[config.mk]
export PLATFORM = asap7
export DESIGN_NAME = z80_bus_arbiter
export DESIGN_NICKNAME = d
export VERILOG_FILES = /design/src/rtl/z80_bus_arbiter.sv
export SDC_FILE = /design/constraint.sdc
export NUM_CORES = 1
export LEC_CHECK = 0
export ABC_AREA = 1
export CAP_MARGIN = 20
export CORE_AREA = 2 2 7.9 8.1
export CORNER = TC
export CTS_CLUSTER_SIZE = 30
export DETAILED_ROUTE_END_ITERATION = 10
export DIE_AREA = 0 0 9.9 10.1
export DONT_BUFFER_PORTS = 1
export GPL_TIMING_DRIVEN = 0
export PLACE_DENSITY = 0.7
export SYNTH_ARGS = -nofsm -noshare
export SYNTH_HDL_FRONTEND = slang
export SYNTH_SLANG_ARGS = --single-unit
[constraint.sdc]
# times in ps, capacitances in fF
create_clock -name clk -period 210 [get_ports clk]
set_input_delay 10.5 -clock clk [delete_from_list [all_inputs] [get_ports clk]]
set_output_delay 10.5 -clock clk [all_outputs]
set_load 0.5 [all_outputs]
[src/rtl/z80_bus_arbiter.sv]
// rtl/z80_bus_arbiter.sv - Z80 system bus arbiter: BUSRQ/BUSAK handshake plus round-robin grants to secondary masters
module z80_bus_arbiter #(
    parameter int MASTER_QTY = 2,
    parameter int MAX_HOLD   = 256
) (
    input  logic                          clk,
    input  logic                          reset,
    input  logic [MASTER_QTY-1:0]         req,
    output logic [MASTER_QTY-1:0]         grant,
    output logic [$clog2(MASTER_QTY)-1:0] msel,
    output logic                          busrqn,
    input  logic                          busakn,
    input  logic                          bus_mreqn,
    input  logic                          bus_iorqn,
    output logic                          preempt
);
    localparam int SEL_W = $clog2(MASTER_QTY);
    localparam int CNT_W = $clog2(MAX_HOLD);
    localparam logic [CNT_W-1:0] HOLD_LAST = CNT_W'(MAX_HOLD - 1);

    typedef enum logic [2:0] {
        CPU_OWN,
        RQ_CPU,
        GRANT,
        RELEASE,
        HANDOFF,
        CPU_RETURN
    } state_t;

    state_t                state, state_d;
    logic [MASTER_QTY-1:0] grant_d;
    logic [SEL_W-1:0]      msel_d;
    logic                  busrqn_d;
    logic                  preempt_d;
    logic [CNT_W-1:0]      hold_cnt, hold_cnt_d;
    logic [SEL_W-1:0]      ptr, ptr_d;

    logic [MASTER_QTY-1:0] pend;
    logic [MASTER_QTY-1:0] others;
    logic [SEL_W-1:0]      pick;
    logic [SEL_W-1:0]      cand;
    logic [SEL_W-1:0]      ptr_after_pick;

    // The CPU (index 0) never requests through req; it is the default owner.
    assign pend   = {req[MASTER_QTY-1:1], 1'b0};
    assign others = pend & ~(MASTER_QTY'(1) << msel);

    // Round-robin pick: lowest offset from ptr wins, so scan from the farthest candidate down
    always_comb begin
        pick = ptr;
        cand = ptr;
        for (int i = MASTER_QTY - 2; i >= 0; i--) begin
            cand = SEL_W'(((int'(ptr) - 1 + i) % (MASTER_QTY - 1)) + 1);
            if (pend[cand]) begin
                pick = cand;
            end
        end
        ptr_after_pick = (pick == SEL_W'(MASTER_QTY - 1)) ? SEL_W'(1) : pick + SEL_W'(1);
    end

    // Next-state and next-output logic; outputs are registered so values here land after the edge
    always_comb begin
        state_d    = state;
        grant_d    = grant;
        msel_d     = msel;
        busrqn_d   = busrqn;
        preempt_d  = 1'b0;
        hold_cnt_d = hold_cnt;
        ptr_d      = ptr;
        case (state)
            CPU_OWN: begin
                if (pend != '0 && busakn) begin
                    busrqn_d = 1'b0;
                    state_d  = RQ_CPU;
                end
            end
            RQ_CPU: begin
                // Keep BUSRQ asserted until the CPU has actually let go, even if the request vanished.
                if (!busakn) begin
                    if (pend != '0) begin
                        grant_d    = MASTER_QTY'(1) << pick;
                        msel_d     = pick;
                        hold_cnt_d = '0;
                        ptr_d      = ptr_after_pick;
                        state_d    = GRANT;
                    end else begin
                        busrqn_d = 1'b1;
                        state_d  = CPU_RETURN;
                    end
                end
            end
            GRANT: begin
                hold_cnt_d = (hold_cnt == HOLD_LAST) ? hold_cnt : hold_cnt + CNT_W'(1);
                // A voluntary release takes precedence over a preemption firing the same cycle.
                if (!req[msel]) begin
                    grant_d = '0;
                    state_d = RELEASE;
                end else if (hold_cnt == HOLD_LAST && others != '0) begin
                    grant_d   = '0;
                    preempt_d = 1'b1;
                    state_d   = RELEASE;
                end
            end
            RELEASE: begin
                // msel stays on the old master so it can finish its in-flight cycle.
                if (bus_mreqn && bus_iorqn) begin
                    state_d = HANDOFF;
                end
            end
            HANDOFF: begin
                if (pend != '0) begin
                    grant_d    = MASTER_QTY'(1) << pick;
                    msel_d     = pick;
                    hold_cnt_d = '0;
                    ptr_d      = ptr_after_pick;
                    state_d    = GRANT;
                end else begin
                    msel_d   = '0;
                    busrqn_d = 1'b1;
                    state_d  = CPU_RETURN;
                end
            end
            CPU_RETURN: begin
                if (busakn) begin
                    state_d = CPU_OWN;
                end
            end
            default: begin
                grant_d  = '0;
                msel_d   = '0;
                busrqn_d = 1'b1;
                state_d  = CPU_OWN;
            end
        endcase
    end

    // State and registered outputs, cleared asynchronously to hand the bus back to the CPU
    always_ff @(posedge clk or posedge reset) begin
        if (reset) begin
            state    <= CPU_OWN;
            grant    <= '0;
            msel     <= '0;
            busrqn   <= 1'b1;
            preempt  <= 1'b0;
            hold_cnt <= '0;
            ptr      <= SEL_W'(1);
        end else begin
            state    <= state_d;
            grant    <= grant_d;
            msel     <= msel_d;
            busrqn   <= busrqn_d;
            preempt  <= preempt_d;
            hold_cnt <= hold_cnt_d;
            ptr      <= ptr_d;
        end
    end

endmodule

# --- After elaboration in Yosys (flattened, before gate mapping) ---
# Cells that the tools add are included.
word_totals:
  reg_bits: 17
  input_bits: 7
  out_inout_bits: 5
  elab_cells: 81
classes:
  addsub: 2
  n_lt_le_gt_ge: 1
  n_eq_ne: 13
  shifts: 2
  muxes: 35
  n_bitwise: 5
  n_reduce_logical: 16
ops:
  columns: ["operator", "n"]
  rows:
  - ["8-bit 2-to-1 mux", 3]
  - ["8-bit one-hot mux with 3 select lines", 1]
  - ["3-bit 2-to-1 mux", 7]
  - ["3-bit one-hot mux with 6 select lines", 1]
  - ["1-bit 2-to-1 mux", 15]
  - ["2-bit != test, second input constant", 6]
  - ["3-bit AND reduction", 4]
  - ["8-bit by 1-bit adder with 8-bit output, second input constant", 1]
  - ["8-bit == test, second input constant", 1]
  - ["2-bit 2-to-1 mux", 4]
  - ["2-bit one-hot mux with 4 select lines", 1]
  - ["3-bit by 2-bit == test with 1-bit output, second input constant", 2]
  - ["3-bit == test, second input constant", 2]
  - ["3-bit OR reduction", 2]
  - ["5-bit AND reduction", 1]
  - ["1-bit one-hot mux with 4 select lines", 1]
  - ["2-bit nonzero test", 2]
  - ["4-bit OR reduction", 1]
  - ["1-bit by 1-bit left shift with 2-bit output, first input constant", 2]
  - ["3-bit by 1-bit == test with 1-bit output, second input constant", 1]
  - ["1-bit logical AND", 3]
  - ["3-bit logical NOT", 1]
  - ["3-bit != test, second input constant", 1]
  - ["1-bit NOT", 3]
  - ["other kinds (8)", 8]

# --- Depth between registers and ports, before layout ---
# Gate-level depths: netlist (run 1).
depth:
  depth_word: 8
  ltp_mapped: 8
  ltp_nobuf: 7

# --- Worst setup path after synthesis (run 1) ---
# OpenSTA, ideal clock, no wires.
synth_path:
  path_type: "register to register"
  startpoint: "register state[2]"
  endpoint: "register hold_cnt[0]"
  setup_time_ps: 27.9
  arrival_time_ps: 208.7
  required_ps: 182.1
  path_slack_ps: -26.6
  path_stages_with_launch: 8
  path_buffers: 2
  synth_period_minus_slack_ps: 236.6
  path_cell_list: "DFFASRHQNx1 > BUFx6f > NAND2x2 > NOR2x2 > AOI21x1 > BUFx6f > NOR2x1 > OAI21x1"
synth_between:
  elab_chain_cells: 3
  elab_cells_between_ends: 8
  cone_classes: "eq/ne (5); mux (1); reduce/logical (2)"
synth_rtl:
  columns: ["item", "line", "source"]
  rows:
  - ["from (decl)", "30", "state_t state, state_d;"]
  - ["from (signal assigned)", "148", "state <= state_d;"]
  - ["3-bit by 2-bit == test with 1-bit output (tied with other cells)", "70", "case (state)"]
  - ["2-bit != test (no line) / 3-bit nonzero test (equally long branches)", null, null]
  - ["3-bit AND reduction (no line)", null, null]
  - ["to (signal assigned)", "153", "hold_cnt <= hold_cnt_d;"]
  - ["to (decl)", "35", "logic [CNT_W-1:0] hold_cnt, hold_cnt_d;"]
# Several ways; a longest one is shown, not always the timed one.
# A chain may end at the register's enable or synchronous reset.

# --- Final worst setup path (run 1) ---
layout_path:
  startpoint: "register state[2]"
  endpoint: "register hold_cnt[1]"
# Same word-level chain as after synthesis.

==> impl_metrics.ini, run 1 <==
[floorplanning]
initial_core_util_pct = 52.4
die_w_um = 9.90
io_pins = 12
num_rows = 22
core_sq_um = 34.6
die_area_sq_um = 100
die_h_um = 10.1

[yosys]
yosys_warnings = 1
netlist_instances = 152
synthTopCellsByArea = DFFASRHQNx1 31%, NAND2x1 14%, OAI21x1 10%
yosys.area.top_type = DFFASRHQNx1
yosysTopAreaCellShare_pct = 31.4
synth.avg_cell_area_sq_um = 0.119
yosysSeqAreaShare_pct = 31.4
syn_area_sq_um = 18.1
synth_seq_cells = 15
synth_cell_type_count = 23

[cts]
cts_tree = done
cts-root-buf = BUFx2
cts_htree_levels = 1
cts.sinks = 15
path_clk_slew_ps = 28
insertion_delay_ps = 43
clockBufferDepth = 2
cts_buffers = 3

[pwr]
p_total_w = 0.000706
p_per_area_mw_per_mm2 = 30400
p_sw_share_pct = 49.5
intPower_w = 0.000356
combPwrFrac_pct = 72.2
p_sw_w = 0.000349
vdd_drop_max_mv = 16.5
power_leakage_nw = 16.4
seqPwrFrac_pct = 21.1
clockPowerShare_pct = 6.7

[timing]
finalSetupViolCount = 14
fin_skew_ps = 3.02
tightest_slew_ps = 59.6
grt_setup_unrepaired = true
whs_ps = -0.128
tns_ps = -335
slew_violations = 0
period_minus_slack_ps = 238
maxSlewHeadroom_pct = 81.4
worst_slack_ps = -28.3
hold_violations = 1
finalCritPeriodShare_pct = 113
fmax_ghz = 4.20

[critical_path]
slowest_delay_ps = 65
arrival_ps = 265
worst-path-buf-inv = 2
cp_common_cell = BUFx6f
path_cells = BUFx6f, NAND2x2, NOR2x2, AOI21x1, BUFx6f, OAI21x1, NAND2x1
crit_required_ps = 237
worstSetupPathType = register to register
critPathCaptureType = register
critPathTopFamily = flip-flops
crit_slowest_cell = DFFASRHQNx1
r2r_setup_slack_ps = -28
cp_max_fo = 6
start_kind = register

[final_layout]
final-seq-area_sq_um = 5.69
areaGrowthSynthToFinish_pct = 27.9
num-nets-final = 200
drive_above_1_share_pct = 28.6
design_area_sq_um = 23.2
stdcell_count = 236
fillers = 185
antenna_cells = 0
multiInputGateArea_sq_um = 11.3

[grt]
grt_max_degree = 15
grt_pass1_vias = 1318
grt_pass1_wl_um = 584
gr-total-overflow = 0
grt_usage_pct = 4.41

[drt]
wl_m3_um = 169
routedLengthm2_um = 132
first_pass_iters = 2
viasPerCell = 5.50
wire_per_inst_um = 1.42
finalWirelength_um = 334
ant_nets = 0
dr_total_vias = 1298
drc_errors = 0
wl_m4_um = 24
drt_iter0_markers = 9

[placed_design]
hpwl_um = 237
io_buffers = 0
dpl_cell_area_sq_um = 20.3
gp_congestion = 0.472
dp_cells = 210

[run]
cap_violations = 0

[worst_hold_path]
hp-class = input pin to register

[status]
status = complete, but fails checks
violations = negative hold slack, negative setup slack
worst paths after layout:
check                      cells after the start     start           to
max                                            7  state[2]  hold_cnt[1]
min                                            4    req[1]         msel
max reg2reg                                    7  state[2]  hold_cnt[1]
min reg2reg                                    3  grant[1]     grant[1]
max in group asynchronous                      5     reset      preempt
min in group asynchronous                      4     reset       busrqn
logic make-up (layout without fill, tap and decap cells):
family | after synthesis | count (layout) | synth area share, %
buf+inv | 31 | 57 | 10.3
simple gates | 75 | 75 | 40.4
compound gates | 29 | 29 | 17.5
other cells | 2 | 16 | 0.482
flops | 15 | 15 | 31.4
power groups by stage:
stage	clock network (W)	logic [W]	registers (W)
3_5_place_dp	0	0.000400	0.000153
5_1_grt	0.0000510	0.000533	0.000151
4_1_cts	0.0000475	0.000479	0.000149
2_1_floorplan	0	0.000368	0.000150
6_report	0.0000472	0.000510	0.000149
3_3_place_gp	0	0.000393	0.000153
cells in the mapped netlist, drive strengths merged:
master / n
TIELO: 1
AND2: 8
NOR3: 2
AND3: 1
BUF: 6
AOI22: 1
NAND2: 31
OAI21: 16
NOR2: 22
DFFASRHQN: 15
NAND3: 6
TIEHI: 1
AO21: 8
OR3: 5
AOI21: 4
INV: 25
metal layers:
metal	part of all wire (%)	vias to the layer above	global-route usage [%]
M1	-	527	-
M2	40	723	9.35
M3	51	41	9.44
M4	7.2	7	1.41
M5	2.4	0	1.09
M6	0	0	0
M7	0	-	0
cells in the final DEF (no fill, tap or decap), types with 5 or more instances in the layout:
cell and instances:
OR3x1 5, OAI21x1 16, BUFx3 14, AND2x2 7, NOR2x2 5, BUFx2 11, DFFASRHQNx1 15, BUFx6f 6
TIEHIx1 15, NAND2x1 27, INVx1 22, NOR2x1 17, AO21x1 8
metrics by stage:
stage	hold WS [ps]	util, %	setup slack [ps]
floorplan	20.5	-	-25.5
global placement	27.3	58.7	-40.0
detailed placement	27.1	58.7	-41.4
CTS	0.906	64.9	-27.6
global route	0.0328	67.0	-36.8
finish	-0.128	67.0	-28.3
state kept, by name, summed over array words and instances, names as in the netlist:
| register | flops |
|---|---|
| busrqn | 1 |
| preempt | 1 |
| state | 3 |
| grant | 1 |
| msel | 1 |
| hold_cnt | 8 |
worst reg2reg max path: stages (launching register included):
cell,delay [ps]
DFFASRHQNx1,65
BUFx6f,27
NAND2x2,21
NOR2x2,24
AOI21x1,30
BUFx6f,28
OAI21x1,14
NAND2x1,13
timing repair:
item | 4_1_cts | 5_1_grt
pin swaps | 14 | 9
endpoints found under the setup margin | 15 | 15
hold buffers | 6 | 0
gates resized for setup | 11 | 3
setup buffers | 11 | 4
hold endpoints to repair | 19 | 0
cloned | 1 | 0
cell type report:
class | count | area share, %
clock buffers | 4 | 1.26
inverters | 25 | 5.22
plain buffers | 6 | 3.33
flip-flops and latches | 15 | 24.5
repair buffers | 22 | 8.42
well taps | 44 | 5.53
tie cells | 16 | 3.02
multi-input cells | 104 | 48.7
Power figures use the tool's default switching activity.
==> inputs of run 2 (changes only) <==
PLACE_DENSITY = 0.68   (was 0.7)
clock period = 290 ps   (was 210 ps; I/O delays follow)
==> run 2 against run 1 <==
  * The run now ends clean
  * Clock power fell by 29%
  * Cell count fell by 6.8%
  * Die area did not move
  * Sequential share of layout area rose by 2.9 points
  * Combinational power fell by 45%
  * Critical path depth did not move
  * Non-clock buffer count fell by 16
  * Global-route usage fell by 0.53 points
  * Flip-flop and latch count did not move
  * Critical path type unchanged
==> impl_metrics.ini, run 2 (synthesis results as in run 1) <==
[cts]
cts.sinks = 15
clockBufferDepth = 2
insertion_delay_ps = 43
cts_htree_levels = 1
cts-root-buf = BUFx2
cts_buffers = 3
cts_resized = 0
cts_tree = done
path_clk_slew_ps = 28

[drt]
first_pass_iters = 2
routedLengthm2_um = 118
ant_nets = 0
drc_errors = 0
finalWirelength_um = 288
wire_per_inst_um = 1.31
viasPerCell = 5.40
wl_m3_um = 140
dr_total_vias = 1187
wl_m4_um = 18
drt_iter0_markers = 29

[final_layout]
layout_common_cells = 30 x NAND2x1, 22 x INVx1, 20 x NOR2x1
top_register = hold_cnt
layout_commonest_cell = NAND2x1
stdcell_count = 220
areaGrowthSynthToFinish_pct = 14.5
reg_top3 = hold_cnt: 8 flops, state: 3 flops
num-nets-final = 184
multiInputGateArea_sq_um = 10.5
largest_reg_flops = 8
antenna_cells = 0
final-seq-area_sq_um = 5.69
fillers = 182
drive_above_1_share_pct = 17.0
design_area_sq_um = 20.8

[pwr]
vdd_drop_max_mv = 8.82
seqPwrFrac_pct = 25.8
p_per_area_mw_per_mm2 = 20300
power_leakage_nw = 13.2
p_total_w = 0.000421
p_sw_share_pct = 51.7
intPower_w = 0.000204
clockPowerShare_pct = 8.0
p_sw_w = 0.000218
combPwrFrac_pct = 66.2

[grt]
grt_pass1_vias = 1159
gr-total-overflow = 0
grt_pass1_wl_um = 508
grt_usage_pct = 3.88
grt_max_degree = 15

[floorplanning]
die_w_um = 9.90
num_rows = 22
io_pins = 12
initial_core_util_pct = 52.4
die_area_sq_um = 100
core_sq_um = 34.6
die_h_um = 10.1

[placed_design]
dp_cells = 210
hpwl_um = 233
dpl_cell_area_sq_um = 20.0
gp_congestion = 0.465
io_buffers = 0
pre_cts_ws_ps = 38.0

[critical_path]
r2r-start = state[0]
r2r_end = hold_cnt[0]
cp_common_cell = BUFx6f
critPathTopFamily = simple AND/OR/NAND/NOR gates
slowest_delay_ps = 64
arrival_ps = 276
path_cells = BUFx6f, NAND2x2, NOR2x2, AOI21x1, BUFx6f, NOR2x1, OAI21x1
r2r_setup_slack_ps = 38
r2r_cells = 7
setup.worst_path.start = state[0]
crit_required_ps = 314
cp_max_fo = 10
start_kind = register
worstSetupPathType = register to register
crit_slowest_cell = DFFASRHQNx1
critPathCaptureType = register
worst-path-buf-inv = 2

[timing]
finalCritPeriodShare_pct = 86.9
maxSlewHeadroom_pct = 81.0
fin_skew_ps = 3.49
fmax_ghz = 3.97
tightest_slew_ps = 60.7
grt_setup_unrepaired = false
period_minus_slack_ps = 252
worst_slack_ps = 38.0
tns_ps = 0
finalSetupViolCount = 0
slew_violations = 0
hold_violations = 0

[status]
status = complete, no violations

[run]
cap_violations = 0

[worst_hold_path]
hp-class = input pin to async pin
run 2: how the worst max path moves through the flow:
stage / to / slack, ps / cells past startpoint
2_1_floorplan: hold_cnt[0] / 53 / 7
3_5_place_dp: hold_cnt[0] / 38 / 7
4_1_cts: hold_cnt[0] / 38 / 7
5_1_grt: state[0] / 29 / 8
3_3_place_gp: hold_cnt[0] / 40 / 7
6_report: hold_cnt[0] / 38 / 7
run 2: layer usage:
metal  GRT usage [%]  part of all wire [%]
M2              8.62                    41
M3              7.75                    49
M4              1.13                   6.3
M5              1.34                   3.5
M6                 0                     0
M7                 0                     0
run 2: power groups by stage:
stage	combinational [W]	sequential, W	clock [W]
floorplan	0.000257	0.000109	0
global placement	0.000275	0.000110	0
detailed placement	0.000279	0.000111	0
CTS	0.000281	0.000109	0.0000346
global route	0.000295	0.000111	0.0000365
finish	0.000279	0.000109	0.0000336
run 2: repair_timing:
| item | CTS | global route |
|---|---|---|
| endpoints found under the setup margin | 0 | 0 |
| setup buffers | 0 | 0 |
| hold buffers | 6 | 0 |
| endpoints found under the hold margin | 20 | 0 |
run 2: final cells by class:
class                   count  share of cell area [%]
plain buffers               6                    3.44
clock buffers               4                    1.40
inverters                  25                    5.55
multi-input cells         104                    50.6
flip-flops and latches     15                    27.4
well taps                  44                    6.18
tie cells                  16                    3.37
repair buffers              6                    2.11
run 2: metrics by stage:
step	util, %	hold WS (ps)
after global routing	59.9	0.570
after global placement	57.8	30.6
after detailed placement	57.8	30.9
final	59.9	0.457
after CTS	59.9	1.17
after floorplan	-	24.5
run 2: worst reg2reg max path, stage by stage, from the launching register on:
cell         delay, ps
DFFASRHQNx1         64
BUFx6f              27
NAND2x2             24
NOR2x2              30
AOI21x1             26
BUFx6f              29
NOR2x1              18
OAI21x1             13
==> inputs of run 3 (changes only) <==
--- a/config.mk
+++ b/config.mk
@@ -8,3 +8,3 @@
 export ABC_AREA = 1
-export CAP_MARGIN = 20
+export CAP_MARGIN = 5
 export CORE_AREA = 2 2 7.9 8.1
@@ -17,2 +17,3 @@
 export PLACE_DENSITY = 0.68
+export SLEW_MARGIN = 20
 export SYNTH_ARGS = -nofsm -noshare
==> constraint.sdc (replaced) <==
# times in ps, capacitances in fF
create_clock -name clk -period 290 [get_ports clk]
set_input_delay 43.5 -clock clk [delete_from_list [all_inputs] [get_ports clk]]
set_output_delay 43.5 -clock clk [all_outputs]
set_load 0.5 [all_outputs]
==> run 3 against run 2 <==
  * Critical endpoint unchanged
  * Power shrank 0.40%
  * Sequential share of layout area increased by 0.59 points
  * Hold slack better by 6.1 ps
==> impl_metrics.ini, run 3 (synthesis results as in run 1) <==
[status]
status = complete, no violations

[timing]
maxSlewHeadroom_pct = 61.1
finalSetupViolCount = 0
tns_ps = 0
finalCritPeriodShare_pct = 87.0
fin_skew_ps = 3.59
whs_ps = 6.60
worst_slack_ps = 37.8
slew_violations = 0
period_minus_slack_ps = 252
grt_setup_unrepaired = false
fmax_ghz = 3.96
tightest_slew_ps = 125
hold_violations = 0

[final_layout]
antenna_cells = 0
layout_commonest_cell = NAND2x1
top_register = hold_cnt
stdcell_count = 214
num-nets-final = 178
layout_common_cells = 30 x NAND2x1, 22 x INVx1, 20 x NOR2x1
drive_above_1_share_pct = 14.1
largest_reg_flops = 8
areaGrowthSynthToFinish_pct = 12.1
reg_top3 = hold_cnt: 8 flops, state: 3 flops

[drt]
drc_errors = 0
viasPerCell = 5.38
drt_iter0_markers = 26
wl_m3_um = 135
dr_total_vias = 1152
wl_m4_um = 14
wire_per_inst_um = 1.31
ant_nets = 0
first_pass_iters = 2
routedLengthm2_um = 120
finalWirelength_um = 280

[critical_path]
crit_slowest_cell = DFFASRHQNx1
crit_required_ps = 314
critPathCaptureType = register
arrival_ps = 276
path_cells = BUFx6f, NAND2x2, NOR2x2, AOI21x1, BUFx6f, NOR2x1, OAI21x1
start_kind = register
cp_common_cell = BUFx6f
r2r_setup_slack_ps = 38
slowest_delay_ps = 65
worstSetupPathType = register to register
cp_max_fo = 10

[grt]
grt_max_degree = 16
gr-total-overflow = 0
grt_pass1_wl_um = 490
grt_usage_pct = 3.76
grt_pass1_vias = 1108

[cts]
clockBufferDepth = 2
cts_setup_buffers = 0
cts_buffers = 3
cts.sinks = 15
path_clk_slew_ps = 28
insertion_delay_ps = 43
cts-root-buf = BUFx2
cts_tree = done
cts_htree_levels = 1
cts_hold_buf = 0
cts_resized = 0

[placed_design]
dp_cells = 210
gp_congestion = 0.465
io_buffers = 0
pre_cts_ws_ps = 38.0
hpwl_um = 233

[floorplanning]
io_pins = 12
die_area_sq_um = 100
num_rows = 22
core_sq_um = 34.6
die_w_um = 9.90
die_h_um = 10.1
initial_core_util_pct = 52.4

[pwr]
p_total_w = 0.000420
vdd_drop_max_mv = 8.60
p_per_area_mw_per_mm2 = 20700
power_leakage_nw = 12.8

[run]
cap_violations = 0

[worst_hold_path]
hp-class = input pin to async pin
run 3: cell count changes in the layout (fill, tap and decap cells not counted), sizes merged:
cell	delta
BUF	-6
run 3: per-stage QoR:
step,utilization (%),cell area [sq um]
after CTS,58.7,20.3
final,58.7,20.3
after global routing,58.7,20.3
after floorplan,-,18.7
after global placement,57.8,20.0
after detailed placement,57.8,20.0
run 3: routing by layer:
layer / vias up / share of wire [%] / GRT usage, %
M7: - / 0 / 0
M6: 0 / 0 / 0
M5: 0 / 3.6 / 1.34
M4: 9 / 5.0 / 1.13
M3: 28 / 48 / 7.38
M2: 629 / 43 / 8.45
M1: 486 / - / -
run 3: cell type report:
| type | count | area, sq um |
|---|---|---|
| Buffer | 6 | 0.714 |
| Clock buffer | 4 | 0.292 |
| Fill cell | 182 | 14.3 |
| Inverter | 25 | 1.15 |
| Multi-Input combinational cell | 104 | 10.5 |
| Sequential cell | 15 | 5.69 |
| Tap cell | 44 | 1.28 |
| Tie cell | 16 | 0.700 |
run 3: worst paths after layout:
path | from | end | cells past startpoint
setup / recovery | state[0] | hold_cnt[0] | 7
max in group asynchronous | reset | busrqn | 1
min in group clk | req[1] | preempt | 2
hold / removal | reset | preempt | 1
setup reg to reg | state[0] | hold_cnt[0] | 7
hold reg to reg | busrqn | busrqn | 3
run 3: worst max-delay path, delay by kind of cell (launching register included):
kind                   cells  cell delay (ps)
AOI/OAI and AO/OA          2               39
buffers and inverters      2               56
DFF                        1               65
and+or+nand+nor            3               70
run 3: power by group:
part | internal (W) | switching [W]
Sequential | 0.0000883 | 0.0000205
Clock | 0.0000140 | 0.0000194
Combinational | 0.000100 | 0.000177
